**src/rtl/neuron_mac_q44_if.sv**
```systemverilog
// neuron_mac_q44_if: start/stream/result bundle between a neuron MAC and its producer/consumer
interface neuron_mac_q44_if #(
    parameter int IN_WIDTH   = 8,
    parameter int DATA_WIDTH = 19
);
    logic                  start;
    logic [IN_WIDTH-1:0]   bias;
    logic [IN_WIDTH-1:0]   x_in;
    logic [IN_WIDTH-1:0]   w_in;
    logic                  in_valid;
    logic                  in_ready;
    logic [DATA_WIDTH-1:0] acc_out;
    logic                  out_valid;
    logic                  out_ready;
    logic                  sat;
    logic                  busy;
    modport master (
        output start, bias, x_in, w_in, in_valid, out_ready,
        input  in_ready, acc_out, out_valid, sat, busy
    );
    modport slave (
        input  start, bias, x_in, w_in, in_valid, out_ready,
        output in_ready, acc_out, out_valid, sat, busy
    );
endinterface

```
**src/rtl/neuron_mac_q44.sv**
```systemverilog
// neuron_mac_q44: sequential saturating Q3.4 x Q3.4 multiply-accumulate into a Q10.8 neuron pre-activation
module neuron_mac_q44 #(
    parameter int DATA_WIDTH = 19,
    parameter int INT_LENGTH = 10,
    parameter int IN_WIDTH   = 8,
    parameter int N_INPUTS   = 4
) (
    input logic clk,
    input logic rst,
    neuron_mac_q44_if.slave bus
);
    localparam int SH = DATA_WIDTH - INT_LENGTH - 1 - IN_WIDTH / 2;
    localparam int CW = N_INPUTS > 1 ? $clog2(N_INPUTS) : 1;
    localparam logic [DATA_WIDTH-1:0] MAXV = {1'b0, {(DATA_WIDTH-1){1'b1}}};
    localparam logic [DATA_WIDTH-1:0] MINV = {1'b1, {(DATA_WIDTH-1){1'b0}}};
    typedef enum logic [1:0] {IDLE, ACC, OUT} state_t;
    state_t state, state_nx;
    logic [DATA_WIDTH-1:0] acc, acc_nx;
    logic [CW-1:0] count;
    logic sat_r, beat, last, ovf;
    logic signed [2*IN_WIDTH-1:0] prod;
    logic [DATA_WIDTH:0] sum;
    assign beat = bus.in_valid && state == ACC;
    assign last = count == CW'(N_INPUTS - 1);
    assign prod = $signed(bus.x_in) * $signed(bus.w_in);
    assign sum  = {acc[DATA_WIDTH-1], acc} + {{(DATA_WIDTH+1-2*IN_WIDTH){prod[2*IN_WIDTH-1]}}, prod};
    // Extra sign bit disagreeing with the top result bit means the sum left the representable range
    assign ovf    = sum[DATA_WIDTH] != sum[DATA_WIDTH-1];
    assign acc_nx = ovf ? (sum[DATA_WIDTH] ? MINV : MAXV) : sum[DATA_WIDTH-1:0];
    always_ff @(posedge clk) begin
        if (rst) state <= IDLE;
        else     state <= state_nx;
    end
    always_comb begin
        state_nx = state;
        case (state)
            IDLE:    if (bus.start) state_nx = ACC;
            ACC:     if (beat && last) state_nx = OUT;
            OUT:     if (bus.out_ready) state_nx = IDLE;
            default: state_nx = IDLE;
        endcase
    end
    always_comb begin
        bus.in_ready  = state == ACC;
        bus.out_valid = state == OUT;
        bus.busy      = state != IDLE;
        bus.acc_out   = acc;
        bus.sat       = sat_r;
    end
    always_ff @(posedge clk) begin
        if (rst) begin
            acc   <= '0;
            count <= '0;
            sat_r <= 1'b0;
        end else if (state == IDLE && bus.start) begin
            acc   <= {{(DATA_WIDTH-IN_WIDTH-SH){bus.bias[IN_WIDTH-1]}}, bus.bias, {SH{1'b0}}};
            count <= '0;
            sat_r <= 1'b0;
        end else if (beat) begin
            acc   <= acc_nx;
            count <= count + CW'(1);
            sat_r <= sat_r | ovf;
        end
    end
endmodule

```
**src/flat_wrapper.sv**
```systemverilog
// flat-port wrapper written by rule: the top's interface ports become plain ports
module neuron_mac_q44_flat 
#(
    parameter int DATA_WIDTH = 19,
    parameter int INT_LENGTH = 10,
    parameter int IN_WIDTH   = 8,
    parameter int N_INPUTS   = 4
)
  (clk, rst, bus_start, bus_bias, bus_x_in, bus_w_in, bus_in_valid, bus_out_ready, bus_in_ready, bus_acc_out, bus_out_valid, bus_sat, bus_busy);
  neuron_mac_q44_if #(.IN_WIDTH(IN_WIDTH), .DATA_WIDTH(DATA_WIDTH)) bus_i ();
  input logic clk;
  input logic rst;
  input wire logic [$bits(bus_i.start)-1:0] bus_start;
  input wire logic [$bits(bus_i.bias)-1:0] bus_bias;
  input wire logic [$bits(bus_i.x_in)-1:0] bus_x_in;
  input wire logic [$bits(bus_i.w_in)-1:0] bus_w_in;
  input wire logic [$bits(bus_i.in_valid)-1:0] bus_in_valid;
  input wire logic [$bits(bus_i.out_ready)-1:0] bus_out_ready;
  output wire logic [$bits(bus_i.in_ready)-1:0] bus_in_ready;
  output wire logic [$bits(bus_i.acc_out)-1:0] bus_acc_out;
  output wire logic [$bits(bus_i.out_valid)-1:0] bus_out_valid;
  output wire logic [$bits(bus_i.sat)-1:0] bus_sat;
  output wire logic [$bits(bus_i.busy)-1:0] bus_busy;
  assign bus_i.start = bus_start;
  assign bus_i.bias = bus_bias;
  assign bus_i.x_in = bus_x_in;
  assign bus_i.w_in = bus_w_in;
  assign bus_i.in_valid = bus_in_valid;
  assign bus_i.out_ready = bus_out_ready;
  assign bus_in_ready = bus_i.in_ready;
  assign bus_acc_out = bus_i.acc_out;
  assign bus_out_valid = bus_i.out_valid;
  assign bus_sat = bus_i.sat;
  assign bus_busy = bus_i.busy;
  neuron_mac_q44 #(.DATA_WIDTH(DATA_WIDTH), .INT_LENGTH(INT_LENGTH), .IN_WIDTH(IN_WIDTH), .N_INPUTS(N_INPUTS)) u_core (.clk(clk), .rst(rst), .bus(bus_i));
endmodule
```
**config.mk**
```make
export PLATFORM = ihp-sg13g2
export DESIGN_NAME = neuron_mac_q44_flat
export DESIGN_NICKNAME = d
export VERILOG_FILES = /design/src/rtl/neuron_mac_q44_if.sv /design/src/rtl/neuron_mac_q44.sv /design/src/flat_wrapper.sv
export SDC_FILE = /design/constraint.sdc
export NUM_CORES = 1
export LEC_CHECK = 0
export BUFFER_PORTS_ARGS = -buffer_cell sg13g2_buf_1
export CORE_MARGIN = 35
export CORE_UTILIZATION = 60
export CTS_CLUSTER_SIZE = 4
export DETAILED_ROUTE_END_ITERATION = 7
export PLACE_DENSITY = 0.85
export SETUP_SLACK_MARGIN = 0.1
export SLEW_MARGIN = 0
export SYNTH_ARGS = -nofsm -noshare
export SYNTH_HDL_FRONTEND = slang
export SYNTH_SLANG_ARGS = --single-unit
export TNS_END_PERCENT = 10
```
**constraint.sdc**
```tcl
create_clock -name clk -period 5.2 [get_ports clk]
set_clock_uncertainty 0.1 [all_clocks]
set_input_delay 1.04 -clock clk [delete_from_list [all_inputs] [get_ports clk]]
set_output_delay 1.04 -clock clk [all_outputs]
set_load 0.01 [all_outputs]
```
# After elaboration in Yosys (flattened, before gate mapping)
# Cells that the tools add are included.
[op_classes]
n_mux = 8
bitwise_logic = 1
addsub = 2
n_reduce_logical = 8
n_eq_ne = 7
n_div = 0
magnitude_cmp = 0
shift = 0
n_mul = 1
[ops]
columns = ["op", "n"]
rows = [
  ["2-to-1 mux 19 bit", 4],
  ["adder 19 x 16 -> 20 bit", 1],
  ["multiplier 8 x 8 -> 16 bit", 1],
  ["2-to-1 mux 2 bit", 3],
  ["one-hot mux 2 bit (3 select lines)", 1],
  ["equality test 2 bit (second input constant)", 2],
  ["!= test 2 bit (second input constant)", 2],
  ["nonzero test 2 bit", 2],
  ["logical AND 1 bit", 3],
  ["AND reduction 3 bit", 1],
  ["adder 2 x 1 -> 2 bit (second input constant)", 1],
  ["equality test 2 x 1 -> 1 bit (second input constant)", 1],
  ["zero test 2 bit", 1],
  ["!= test 2 x 1 -> 1 bit (second input constant)", 1],
  ["OR reduction 2 bit", 1],
  ["!= test 1 bit", 1],
  ["OR 1 bit", 1],
]
[totals]
latchBits = 0
inputBits = 29
mem_bits_ro = 0
out_inout_bits = 23
regBits = 24
mem_count = 0
ram_bits = 0

# Longest topological paths before layout
# Gate-level depths: netlist of run 1.
[depth]
depth_word = 6
depth_mapped = 25
depth_no_buf = 17

# Worst setup path after synthesis of run 1
# OpenSTA, ideal clock, no wires.
[synth_timing]
kind = "input -> register"
from = "in bus_w_in[1]"
to = "reg u_core.acc[12], in the netlist u_core.bus.acc_out[12]"
setup_time_ps = 138
arrival_time_ps = 3838
stages = 21
setup_slack_ps = 1123
cell_sequence = "buf_8 xor2_1 and3_1 o21ai_1 buf_4 xnor2_1 a221oi_1 nor4_2 a221oi_1 xor2_1 nand3b_1 a21o_1 a221oi_1 or4_1 nand3_1 o21ai_1 buf_2 and2_1 buf_8 nand3b_1 a221oi_1"
[synth_between]
elab_chain_len = 6
[synth_rtl]
columns = ["item", "line", "source"]
rows = [
  ["start, declared", "flat_wrapper.sv:16", "input wire logic [$bits(bus_i.w_in)-1:0] bus_w_in;"],
  ["multiplier 8 x 8 -> 16 bit *", "neuron_mac_q44.sv:25", "assign prod = $signed(bus.x_in) * $signed(bus.w_in);"],
  ["adder 19 x 16 -> 20 bit *", "neuron_mac_q44.sv:26", "assign sum = {acc[DATA_WIDTH-1], acc} + {{(DATA_WIDTH+1-2*IN_WIDTH){prod[2*IN_WIDTH-1]}}, prod};"],
  ["2-to-1 mux 19 bit / != test 1 bit (equally long branches)", "neuron_mac_q44.sv:29, neuron_mac_q44.sv:28", ""],
  ["2-to-1 mux 19 bit *", "neuron_mac_q44.sv:29", "assign acc_nx = ovf ? (sum[DATA_WIDTH] ? MINV : MAXV) : sum[DATA_WIDTH-1:0];"],
  ["2-to-1 mux 19 bit *", "neuron_mac_q44.sv:59", "end else if (beat) begin"],
  ["2-to-1 mux 19 bit *", "neuron_mac_q44.sv:55", "end else if (state == IDLE && bus.start) begin"],
  ["end signal, assigned", "neuron_mac_q44.sv:56", "acc <= {{(DATA_WIDTH-IN_WIDTH-SH){bus.bias[IN_WIDTH-1]}}, bus.bias, {SH{1'b0}}};"],
  ["end signal, assigned", "neuron_mac_q44.sv:60", "acc <= acc_nx;"],
  ["end, declared", "neuron_mac_q44.sv:18", "logic [DATA_WIDTH-1:0] acc, acc_nx;"],
]
# Mark *: on every way between the ends. The rest lies on a longest branch, timed or not. The select of a mux whose other input is x is not followed.
# A chain may end at the register's enable or synchronous reset.

# Worst setup path after layout of run 1
[layout_timing]
from = "in bus_w_in[2]"
to = "reg u_core.sat_r, in the netlist u_core.bus.sat"
[layout_between]
elab_chain_len = 4
[layout_rtl]
columns = ["item", "line", "source"]
rows = [
  ["multiplier 8 x 8 -> 16 bit", "neuron_mac_q44.sv:25", ""],
  ["adder 19 x 16 -> 20 bit", "neuron_mac_q44.sv:26", ""],
  ["!= test 1 bit", "neuron_mac_q44.sv:28", "assign ovf = sum[DATA_WIDTH] != sum[DATA_WIDTH-1];"],
  ["OR 1 bit", "neuron_mac_q44.sv:62", "sat_r <= sat_r | ovf;"],
  ["end signal, assigned", "neuron_mac_q44.sv:62", ""],
  ["end, declared", "neuron_mac_q44.sv:20", "logic sat_r, beat, last, ovf;"],
]
# No other way between the ends.

==> results of run 1 <==
==> what timing repair did <==
| item | CTS | global route |
|---|---|---|
| hold endpoints to repair | 0 | 0 |
| hold buffers | 0 | 0 |
| resized for setup | 0 | 1 |
| endpoints found under the setup margin | 0 | 12 |
==> kinds of logic after synthesis <==
group	count (synthesis)	synth area share (%)
other cells	1	0.0602
simple gates	458	33.8
compound gates	329	28.3
xor+xnor	153	18.4
mux	10	1.50
buf+inv	130	8.17
flops	24	9.75
==> power by group through the flow <==
stage / Clock, W / Sequential (W) / Combinational [W]
after floorplan: 0 / 0.000297 / 0.00117
after detailed placement: 0 / 0.000308 / 0.00140
after CTS: 0.000117 / 0.000306 / 0.00141
final: 0.000115 / 0.000305 / 0.00144
after global routing: 0.000124 / 0.000308 / 0.00159
after global placement: 0 / 0.000308 / 0.00137
==> flip-flops by register name, summed over array words and instances (netlist names) <==
register	flops
u_core.state	2
u_core.count	2
u_core.bus.sat	1
u_core.bus.acc_out	19
==> final cells by class <==
type                    count  area [um^2]
repair buffers            120          871
clock buffers               5          118
multi-input cells         950         9900
inverters                  34          185
flip-flops and latches     24         1180
tie cells                  24          174
fillers                  1104         6840
==> worst max-delay path, delay by kind of cell <==
family / cells / cell delay (ns)
and+or+nand+nor: 6 / 1.08
buffers and inverters: 1 / 0.12
xor gates and xnor gates: 2 / 0.59
AOI/OAI and AO/OA: 8 / 1.80
==> routing by layer <==
layer	wire length (um)	global-route usage [%]	up-vias
Metal1	-	-	3993
Metal2	14500	21.1	3520
Metal3	10700	10.8	391
Metal4	2180	0.268	4
Metal5	40	0	-
==> per-stage QoR <==
| stage | util [%] | area (um^2) |
|---|---|---|
| floorplan | - | 12200 |
| global placement | 63.9 | 12300 |
| detailed placement | 63.9 | 12300 |
| CTS | 64.5 | 12400 |
| global route | 64.5 | 12400 |
| finish | 64.5 | 12400 |
==> worst max-delay path by stage <==
stage                            from                      to  cells past startpoint
after floorplan           bus_w_in[1]  u_core.bus.acc_out[12]                     21
after CTS                 bus_w_in[4]  u_core.bus.acc_out[13]                     20
after global routing      bus_w_in[2]  u_core.bus.acc_out[13]                     17
after detailed placement  bus_w_in[4]  u_core.bus.acc_out[12]                     20
after global placement    bus_w_in[1]  u_core.bus.acc_out[13]                     20
final                     bus_w_in[2]          u_core.bus.sat                     17
==> layout by cell type (no fill, tap or decap), types with 12 or more instances in the layout <==
cell type  instances
dfrbpq_1          24
inv_1             34
a221oi_1          33
nand4_1           35
a21oi_1           75
xor2_1            40
nand2_1          124
buf_1            120
tiehi             24
or2_1             22
and3_1            13
a21o_1            45
xnor2_1          113
and2_1            37
a22oi_1           50
nor2_1            68
nand3_1           55
nor2b_1           12
nand2b_1          25
nor3_1            26
o21ai_1          126
==> results by group, run 1 <==
Hold path
  – Hold-critical path endpoint: u_core.bus.sat
  – Hold Crit Start: u_core.bus.sat
  – Hold crit path type: reg -> reg
  – Hold depth: 2

Power
  – Peak VDD IR: 3.68 mV
  – Switch Pwr: 0.000944 W
  – Internal Dissipation: 0.000913 W
  – Switch share: 50.8%
  – Comb pwr share: 77.4%
  – LEAKAGE: 469 nW
  – Pwr dens: 149 mW/mm^2
  – Clock share of power: 6.2%
  – Design Power: 0.00186 W
  – Sequential share of power: 16.4%

Cells and area
  – Nets: 1188
  – Post-Layout Cell Count: 1157
  – Diode count: 0
  – Area growth from synthesis to layout: 3.01%
  – Share of layout cells above drive strength 1: 0.864%

Global routing
  – GR Overflow Total: 0
  – Largest net degree at the start of global routing: 9
  – Initial antenna violation count: 0
  – GRT Total Usage: 7.76%
  – Number of global-route vias before repair: 6990
  – Global-route wire length before repair: 43700 um

Drt
  – TritonRoute pass-1 iters: 5
  – Drt total wl: 27400 um
  – Via Count: 7908
  – Initial DRC count: 621
  – Number of routed nets with antenna violations: 0
  – Drt drc: 0
  – WL/cell: 23.7 um
  – Vias/cell: 6.83

Worst setup path
  – R2R depth: 16
  – CP Class: in -> reg
  – R2R Path Start: u_core.bus.acc_out[12]
  – Max incr delay on CP: 0.34 ns
  – Critical path fanouts, max: 8
  – Reg2reg end: u_core.bus.sat
  – Endpoint type of the worst setup path: flop
  – Critical Path Start Type: input pin
  – CP Cell Sequence: buf_1 > o21ai_1 > a21oi_1 > o21ai_1 > xnor2_1 > a221oi_1 > nor4_2 > a221oi_1 > xor2_1 > nand4_1 > a221oi_1 > or4_1 > nand3_1 > nor2_1 > nor2_1 > o21ai_1 > a21oi_1
  – CP required: 5.12 ns
  – Crit path DAT: 4.62 ns
  – Flop-to-flop setup slack: 1.69 ns
  – Slowest CP cell: xor2_1

Run
  – Max_cap viols: 0

Synthesis
  – Count leader, synth: o21ai_1
  – Post-synthesis register bit count: 24
  – Syn avg cell area: 10.9 um^2
  – Post-Syn Area: 0.0121 mm^2
  – Mapped Cells: 1105
  – Synth warnings: 1
  – Area contributors post-synth: xnor2_1, dfrbpq_1, o21ai_1
  – Top cell type's share of synthesized area: 13.6%
  – Top cells by count, synth: o21ai_1, nand2_1, xnor2_1
  – Distinct cells, synth: 33
  – Biggest area consumer among synthesized cells: xnor2_1
  – Register area share after synthesis: 9.75%
  – Synth Flop Type: dfrbpq_1

Timing
  – Slew HR: 86.1%
  – Worst-Margin Slew: 0.349 ns
  – Max-fanout violation count: 0
  – RSZ-0062 raised after global routing: no
  – Max Slew Vio Count: 0
  – Fin Hold WS: 0.205 ns
  – Peak Freq: 213 MHz
  – Final Critical Period: 4.70 ns
  – Worst Slack Setup Final: 0.501 ns
  – Setup TNS: 0 ns
  – Setup Viol. Count Final: 0
  – Final period util: 90.4%
  – Final Hold Viols: 0

Place
  – Worst Setup Slack post-DPL: 0.210 ns
  – Port-buffer cells: 51
  – HPWL Detailed: 23000 um
  – Post-Place Cells: 1152
  – Routability congestion estimate: 0.515

Clock network
  – Clock sink count: 24
  – Clk pin slew, worst setup/hold paths: 0.03 ns
  – Clock buffer depth: 2
  – TritonCTS Buffers: 5
  – CTS tree: done
  – Latest clock arrival within the worst-skew pair: 0.14 ns
  – H-tree levels: 2
  – Postcts setup bufs: 0
  – Root buf cell: buf_8

Status
  – Status: completed

Die
  – Starting density of the core: 62.6%
  – Row cnt: 36
  – Die Wd: 212 um
  – Die area: 0.0449 mm^2
  – Core area: 0.0193 mm^2
  – Die height: 212 um
  – Num ports: 52
  – # Taps: 0
No activity file was read; power rests on OpenSTA's default activity.
==> run 2, diff against run 1 <==
CORE_MARGIN = 20   (was 35)
CTS_BUF_LIST = sg13g2_buf_8   (was default)
==> run 2 against run 1 <==
Clock power hardly changed. Critical endpoint is now u_core.bus.acc_out[12]. Hold slack worse by 0.0095 ns. Routed wire length is 3.4% lower.
==> results by group, run 2 (same netlist as run 1, synthesis figures left out) <==
Cells and area
  – Most frequent cells in the layout: o21ai_1, nand2_1, buf_1
  – Area growth from synthesis to layout: 3.10%
  – Diode count: 0
  – Design Area, Final: 0.0124 mm^2
  – Nets: 1189
  – Most common library cell in the layout ignoring fill and taps: o21ai_1
  – Max FFs per register: 19
  – Share of layout cells above drive strength 1: 1.04%

Timing
  – Final period util: 91.0%
  – Final Hold Viols: 0
  – RSZ-0062 raised after global routing: no
  – Setup TNS: 0 ns
  – Worst Slack Setup Final: 0.466 ns
  – Peak Freq: 211 MHz
  – Setup Viol. Count Final: 0
  – Max-fanout violation count: 0
  – Slew HR: 85.0%
  – Worst-Margin Slew: 0.375 ns
  – Max Slew Vio Count: 0
  – Fin Hold WS: 0.196 ns
  – Final Critical Period: 4.73 ns

Die
  – Die Wd: 182 um
  – # Taps: 0
  – Starting density of the core: 62.6%
  – Core area: 0.0193 mm^2
  – Num ports: 52
  – Row cnt: 36
  – Die height: 182 um
  – Die area: 0.0331 mm^2

Clock network
  – Latest clock arrival within the worst-skew pair: 0.14 ns
  – Clock sink count: 24
  – Clk pin slew, worst setup/hold paths: 0.03 ns
  – H-tree levels: 2
  – CTS tree: done
  – Root buf cell: buf_8
  – Clock buffer depth: 2
  – Postcts setup bufs: 0
  – TritonCTS Buffers: 5

Worst setup path
  – Crit path DAT: 4.63 ns
  – Cell repeated most along the worst path: a221oi_1
  – Worst setup startpoint: bus_w_in[3]
  – Flop-to-flop setup slack: 1.64 ns
  – Critical path fanouts, max: 8
  – Endpoint type of the worst setup path: flop
  – CP Cell Sequence: buf_1 > o21ai_1 > a21oi_1 > o21ai_1 > xnor2_1 > a221oi_1 > nor4_2 > a221oi_1 > xor2_1 > nand4_1 > a221oi_1 > or4_1 > nand3_1 > o21ai_1 > and2_1 > nand3b_1 > a221oi_1
  – Max incr delay on CP: 0.35 ns
  – Critical Path Sink: u_core.bus.acc_out[12]
  – R2R Path Start: u_core.bus.acc_out[12]
  – CP Class: in -> reg
  – R2R depth: 16
  – Reg2reg end: u_core.bus.acc_out[12]
  – Slowest CP cell: xor2_1
  – Critical Path Start Type: input pin
  – CP required: 5.10 ns

Hold path
  – Hold crit path type: reg -> reg

Status
  – Status: completed

Drt
  – Metal3 Routed Length: 10100 um
  – Vias/cell: 6.92
  – Drt drc: 0
  – DRT Metal2 WL: 13800 um
  – Via Count: 8008
  – Metal4 Wirelength: 2470 um
  – Number of routed nets with antenna violations: 0
  – TritonRoute pass-1 iters: 5
  – Drt total wl: 26400 um
  – WL/cell: 22.8 um
  – Initial DRC count: 647

Global routing
  – GRT Total Usage: 10.6%
  – Global-route wire length before repair: 43500 um
  – Metal4 Usage GRT: 0.446%
  – Largest net degree at the start of global routing: 9
  – Most Crowded Layer GR: Metal2
  – GR Overflow Total: 0
  – Metal3 Use GR: 14.5%
  – Initial antenna violation count: 0
  – Number of global-route vias before repair: 7327
  – Metal2 Use GR: 29.1%

Run
  – Max_cap viols: 0

Power
  – Switch Pwr: 0.000943 W
  – Comb pwr share: 77.4%
  – Design Power: 0.00186 W
  – Pwr dens: 149 mW/mm^2
  – LEAKAGE: 474 nW
  – Peak VDD IR: 5.72 mV
  – Internal Dissipation: 0.000913 W
  – Sequential share of power: 16.5%
  – Clock share of power: 6.1%
  – Switch share: 50.8%

Place
  – HPWL Detailed: 22100 um
  – Placed instance area: 0.0123 mm^2
  – Worst Setup Slack post-DPL: 0.279 ns
  – Routability congestion estimate: 0.511
  – Port-buffer cells: 51
## run 2: changes by cell type in the layout (fill, tap and decap cells not counted)
cell,change
buf_2,+2
buf_1,-1
## run 2: cell type report
| type | instances | area, um^2 |
|---|---|---|
| Clock buffer | 5 | 118 |
| Fill cell | 1082 | 6830 |
| Inverter | 34 | 185 |
| Multi-Input combinational cell | 950 | 9900 |
| Sequential cell | 24 | 1180 |
| Tie cell | 24 | 174 |
| Timing Repair Buffer | 121 | 882 |
## run 2: worst min-delay path by stage
stage / slack (ns) / endpoint / startpoint / cells past startpoint
floorplan: 0.19 / u_core.bus.sat / u_core.bus.sat / 2
global placement: 0.19 / u_core.bus.sat / u_core.bus.sat / 2
detailed placement: 0.20 / u_core.bus.sat / u_core.bus.sat / 2
CTS: 0.20 / u_core.bus.sat / u_core.bus.sat / 2
global route: 0.22 / u_core.bus.sat / u_core.bus.sat / 2
finish: 0.20 / u_core.bus.sat / u_core.bus.sat / 2
## run 2: worst max-delay path, delay by kind of cell
kind | cells | cell delay (ns)
buffers and inverters | 1 | 0.13
AOI/OAI and AO/OA | 8 | 1.83
xor gates and xnor gates | 2 | 0.62
and+or+nand+nor | 6 | 1.02
## run 2: metal layers
layer | up-vias | part of all wire [%]
Metal5 | - | 0.060
Metal4 | 6 | 9.3
Metal3 | 452 | 38
Metal2 | 3569 | 52
Metal1 | 3981 | -
## run 2: repair_timing
action,CTS,global route
gates resized for setup,0,1
endpoints found under the setup margin,0,4
hold buffers,0,0
## run 2: metrics by stage
| step | util [%] | cells |
|---|---|---|
| 2_1_floorplan | - | 1128 |
| 3_3_place_gp | 63.9 | 1153 |
| 3_5_place_dp | 63.9 | 1153 |
| 4_1_cts | 64.5 | 1158 |
| 5_1_grt | 64.6 | 1158 |
| 6_report | 64.6 | 1158 |
## run 2: power groups by stage
stage          Clock, W  Combinational [W]  Sequential [W]
2_1_floorplan         0            0.00117        0.000297
3_3_place_gp          0            0.00137        0.000308
3_5_place_dp          0            0.00139        0.000308
4_1_cts        0.000116            0.00140        0.000306
5_1_grt        0.000124            0.00159        0.000309
6_report       0.000114            0.00144        0.000306
==> run 3, diff against run 2 <==
ABC_AREA = 1   (was default)
PLACE_DENSITY = 0.86   (was 0.85)
==> run 3 against run 2 <==
Hold slack lost 0.0082 ns. Global-route usage shrank 2.2 points. Sequential share of layout area grew 2.7 points. Final area shrank 22%. First-iteration DRC count shrank 68%. Combinational power grew 22%. Clock power is essentially flat. Register-to-register slack gained 0.23 ns. Die area shrank 18%. Maximum frequency grew 4.8%. Non-clock buffer count shrank 47. Sequential power grew 4%. Critical endpoint is now u_core.bus.acc_out[0]. Largest cell class unchanged. Largest power group unchanged.
==> results by group, run 3 <==
Status
  – Status: completed

Cells and area
  – Filler instances: 914
  – Most common library cell in the layout ignoring fill and taps: nand2_1
  – Nets: 960
  – Max FFs per register: 19
  – Reg area: 0.00118 mm^2
  – Area of the multi-input gates: 0.00706 mm^2
  – Share of layout cells above drive strength 1: 7.53%
  – Area growth from synthesis to layout: 3.91%
  – Most frequent cells in the layout: nand2_1, xnor2_1, inv_1
  – Diode count: 0
  – Design Area, Final: 0.00964 mm^2

Worst setup path
  – Critical Path Start Type: input pin
  – Worst setup startpoint: bus_w_in[0]
  – Critical Path Sink: u_core.bus.acc_out[0]
  – Critical path fanouts, max: 8
  – Endpoint type of the worst setup path: flop
  – Crit path DAT: 4.43 ns
  – CP required: 5.12 ns
  – R2R depth: 27
  – R2R Path Start: u_core.bus.acc_out[6]
  – CP Class: in -> reg
  – Flop-to-flop setup slack: 1.87 ns
  – Reg2reg end: u_core.bus.acc_out[0]

Run
  – Max_cap viols: 0

Timing
  – Final Critical Period: 4.52 ns
  – RSZ-0062 raised after global routing: no
  – Setup TNS: 0 ns
  – Peak Freq: 221 MHz
  – Final Hold Viols: 0
  – Worst-Margin Slew: 0.438 ns
  – Final period util: 86.9%
  – Max-fanout violation count: 0
  – Max Slew Vio Count: 0
  – Slew HR: 82.5%
  – Setup Viol. Count Final: 0

Drt
  – Initial DRC count: 208
  – DRT Metal2 WL: 9300 um
  – Number of routed nets with antenna violations: 0
  – Metal4 Wirelength: 634 um
  – Metal3 Routed Length: 6420 um
  – Vias/cell: 5.34
  – Drt total wl: 16400 um
  – TritonRoute pass-1 iters: 5
  – Via Count: 4963
  – Drt drc: 0
  – WL/cell: 17.6 um

Power
  – Design Power: 0.00219 W
  – Pwr dens: 227 mW/mm^2
  – Peak VDD IR: 6.00 mV
  – LEAKAGE: 361 nW

Die
  – Die Wd: 164 um
  – # Taps: 0
  – Die area: 0.0270 mm^2
  – Num ports: 52
  – Starting density of the core: 61.9%
  – Row cnt: 32
  – Die height: 164 um
  – Core area: 0.0150 mm^2

Synthesis
  – Count leader, synth: nand2_1
  – Synth warnings: 1
  – Top cells by count, synth: nand2_1, xnor2_1, inv_1
  – Register area share after synthesis: 12.7%
  – Biggest area consumer among synthesized cells: xnor2_1
  – Syn avg cell area: 10.9 um^2
  – Mapped Cells: 854
  – Synth Flop Type: dfrbpq_1
  – Area contributors post-synth: xnor2_1, dfrbpq_1, nand2_1
  – Distinct cells, synth: 29
  – Post-Syn Area: 0.00928 mm^2
  – Post-synthesis register bit count: 24
  – Top cell type's share of synthesized area: 17.2%

Place
  – Placed instance area: 0.00952 mm^2
  – Port-buffer cells: 51
  – HPWL Detailed: 14400 um
  – Routability congestion estimate: 0.500

Hold path
  – Hold crit path type: reg -> reg

Clock network
  – Root buf cell: buf_8
  – Clock sink count: 24
  – Postcts setup bufs: 0
  – H-tree levels: 2
  – CTS tree: done
  – CTS resizes: 0
  – Clk pin slew, worst setup/hold paths: 0.03 ns
  – Clock buffer depth: 2
  – TritonCTS Buffers: 5
  – CTS Hold Bufs: 0
  – Latest clock arrival within the worst-skew pair: 0.14 ns

Global routing
  – Largest net degree at the start of global routing: 9
  – Number of global-route vias before repair: 4774
  – Initial antenna violation count: 0
  – GR Overflow Total: 0
  – GRT Total Usage: 8.34%
  – Global-route wire length before repair: 27300 um
run 3: final cells by class:
type                            count  share of cell area (%)
Clock buffer                        5                    1.22
Inverter                          103                    6.00
Multi-Input combinational cell    699                    73.2
Sequential cell                    24                    12.2
Tie cell                           24                    1.81
Timing Repair Buffer               74                    5.57
run 3: worst max-delay path: stages:
cell and delay (ns):
buf_1 0.13, buf_1 0.15, o21ai_1 0.38, buf_1 0.27, xnor2_1 0.16, xnor2_1 0.14, xor2_1 0.17, xor2_1 0.17
xor2_1 0.17, xnor2_1 0.14, xnor2_1 0.11, nand2_1 0.08, nor2b_1 0.13, nand3_1 0.14, nand2_2 0.06, nand3_1 0.09
nand2_2 0.06, nand2_2 0.05, nand2_2 0.04, nand3_1 0.12, nand2_2 0.08, nand3_1 0.26, inv_1 0.17, nor2_1 0.07
a21oi_2 0.06
run 3: layer usage:
layer | track usage [%] | share of wire [%]
Metal2 | 22.2 | 57
Metal3 | 12.3 | 39
Metal4 | 0 | 3.9
Metal5 | 0 | 0
run 3: power breakdown:
part,switching [W],internal (W)
clock network,0.0000451,0.0000709
logic,0.00101,0.000742
registers,0.0000198,0.000299
run 3: worst min-delay path by stage:
stage | endpoint | cells past startpoint | start
finish | u_core.count[1] | 2 | u_core.count[1]
CTS | u_core.count[1] | 2 | u_core.count[1]
global route | u_core.count[1] | 2 | u_core.count[1]
floorplan | u_core.count[1] | 2 | u_core.count[1]
detailed placement | u_core.count[1] | 2 | u_core.count[1]
global placement | u_core.count[1] | 2 | u_core.count[1]
run 3: cell families (layout without fill, tap and decap cells):
family,after synthesis,after routing,synth area share [%]
flip-flops,24,24,12.7
AO/OA/AOI/OAI,130,130,14.0
other,1,24,0.0782
AND/OR/NAND/NOR,406,406,36.6
XOR/XNOR,163,163,25.5
buffers and inverters,130,182,11.2
run 3: per-stage QoR:
step	instances	hold WS (ns)	util [%]	setup slack [ns]
floorplan	877	0.164	-	1.33
global placement	924	0.177	63.6	0.644
detailed placement	924	0.179	63.6	0.581
CTS	929	0.187	64.4	0.702
global route	929	0.200	64.4	0.283
finish	929	0.188	64.4	0.682
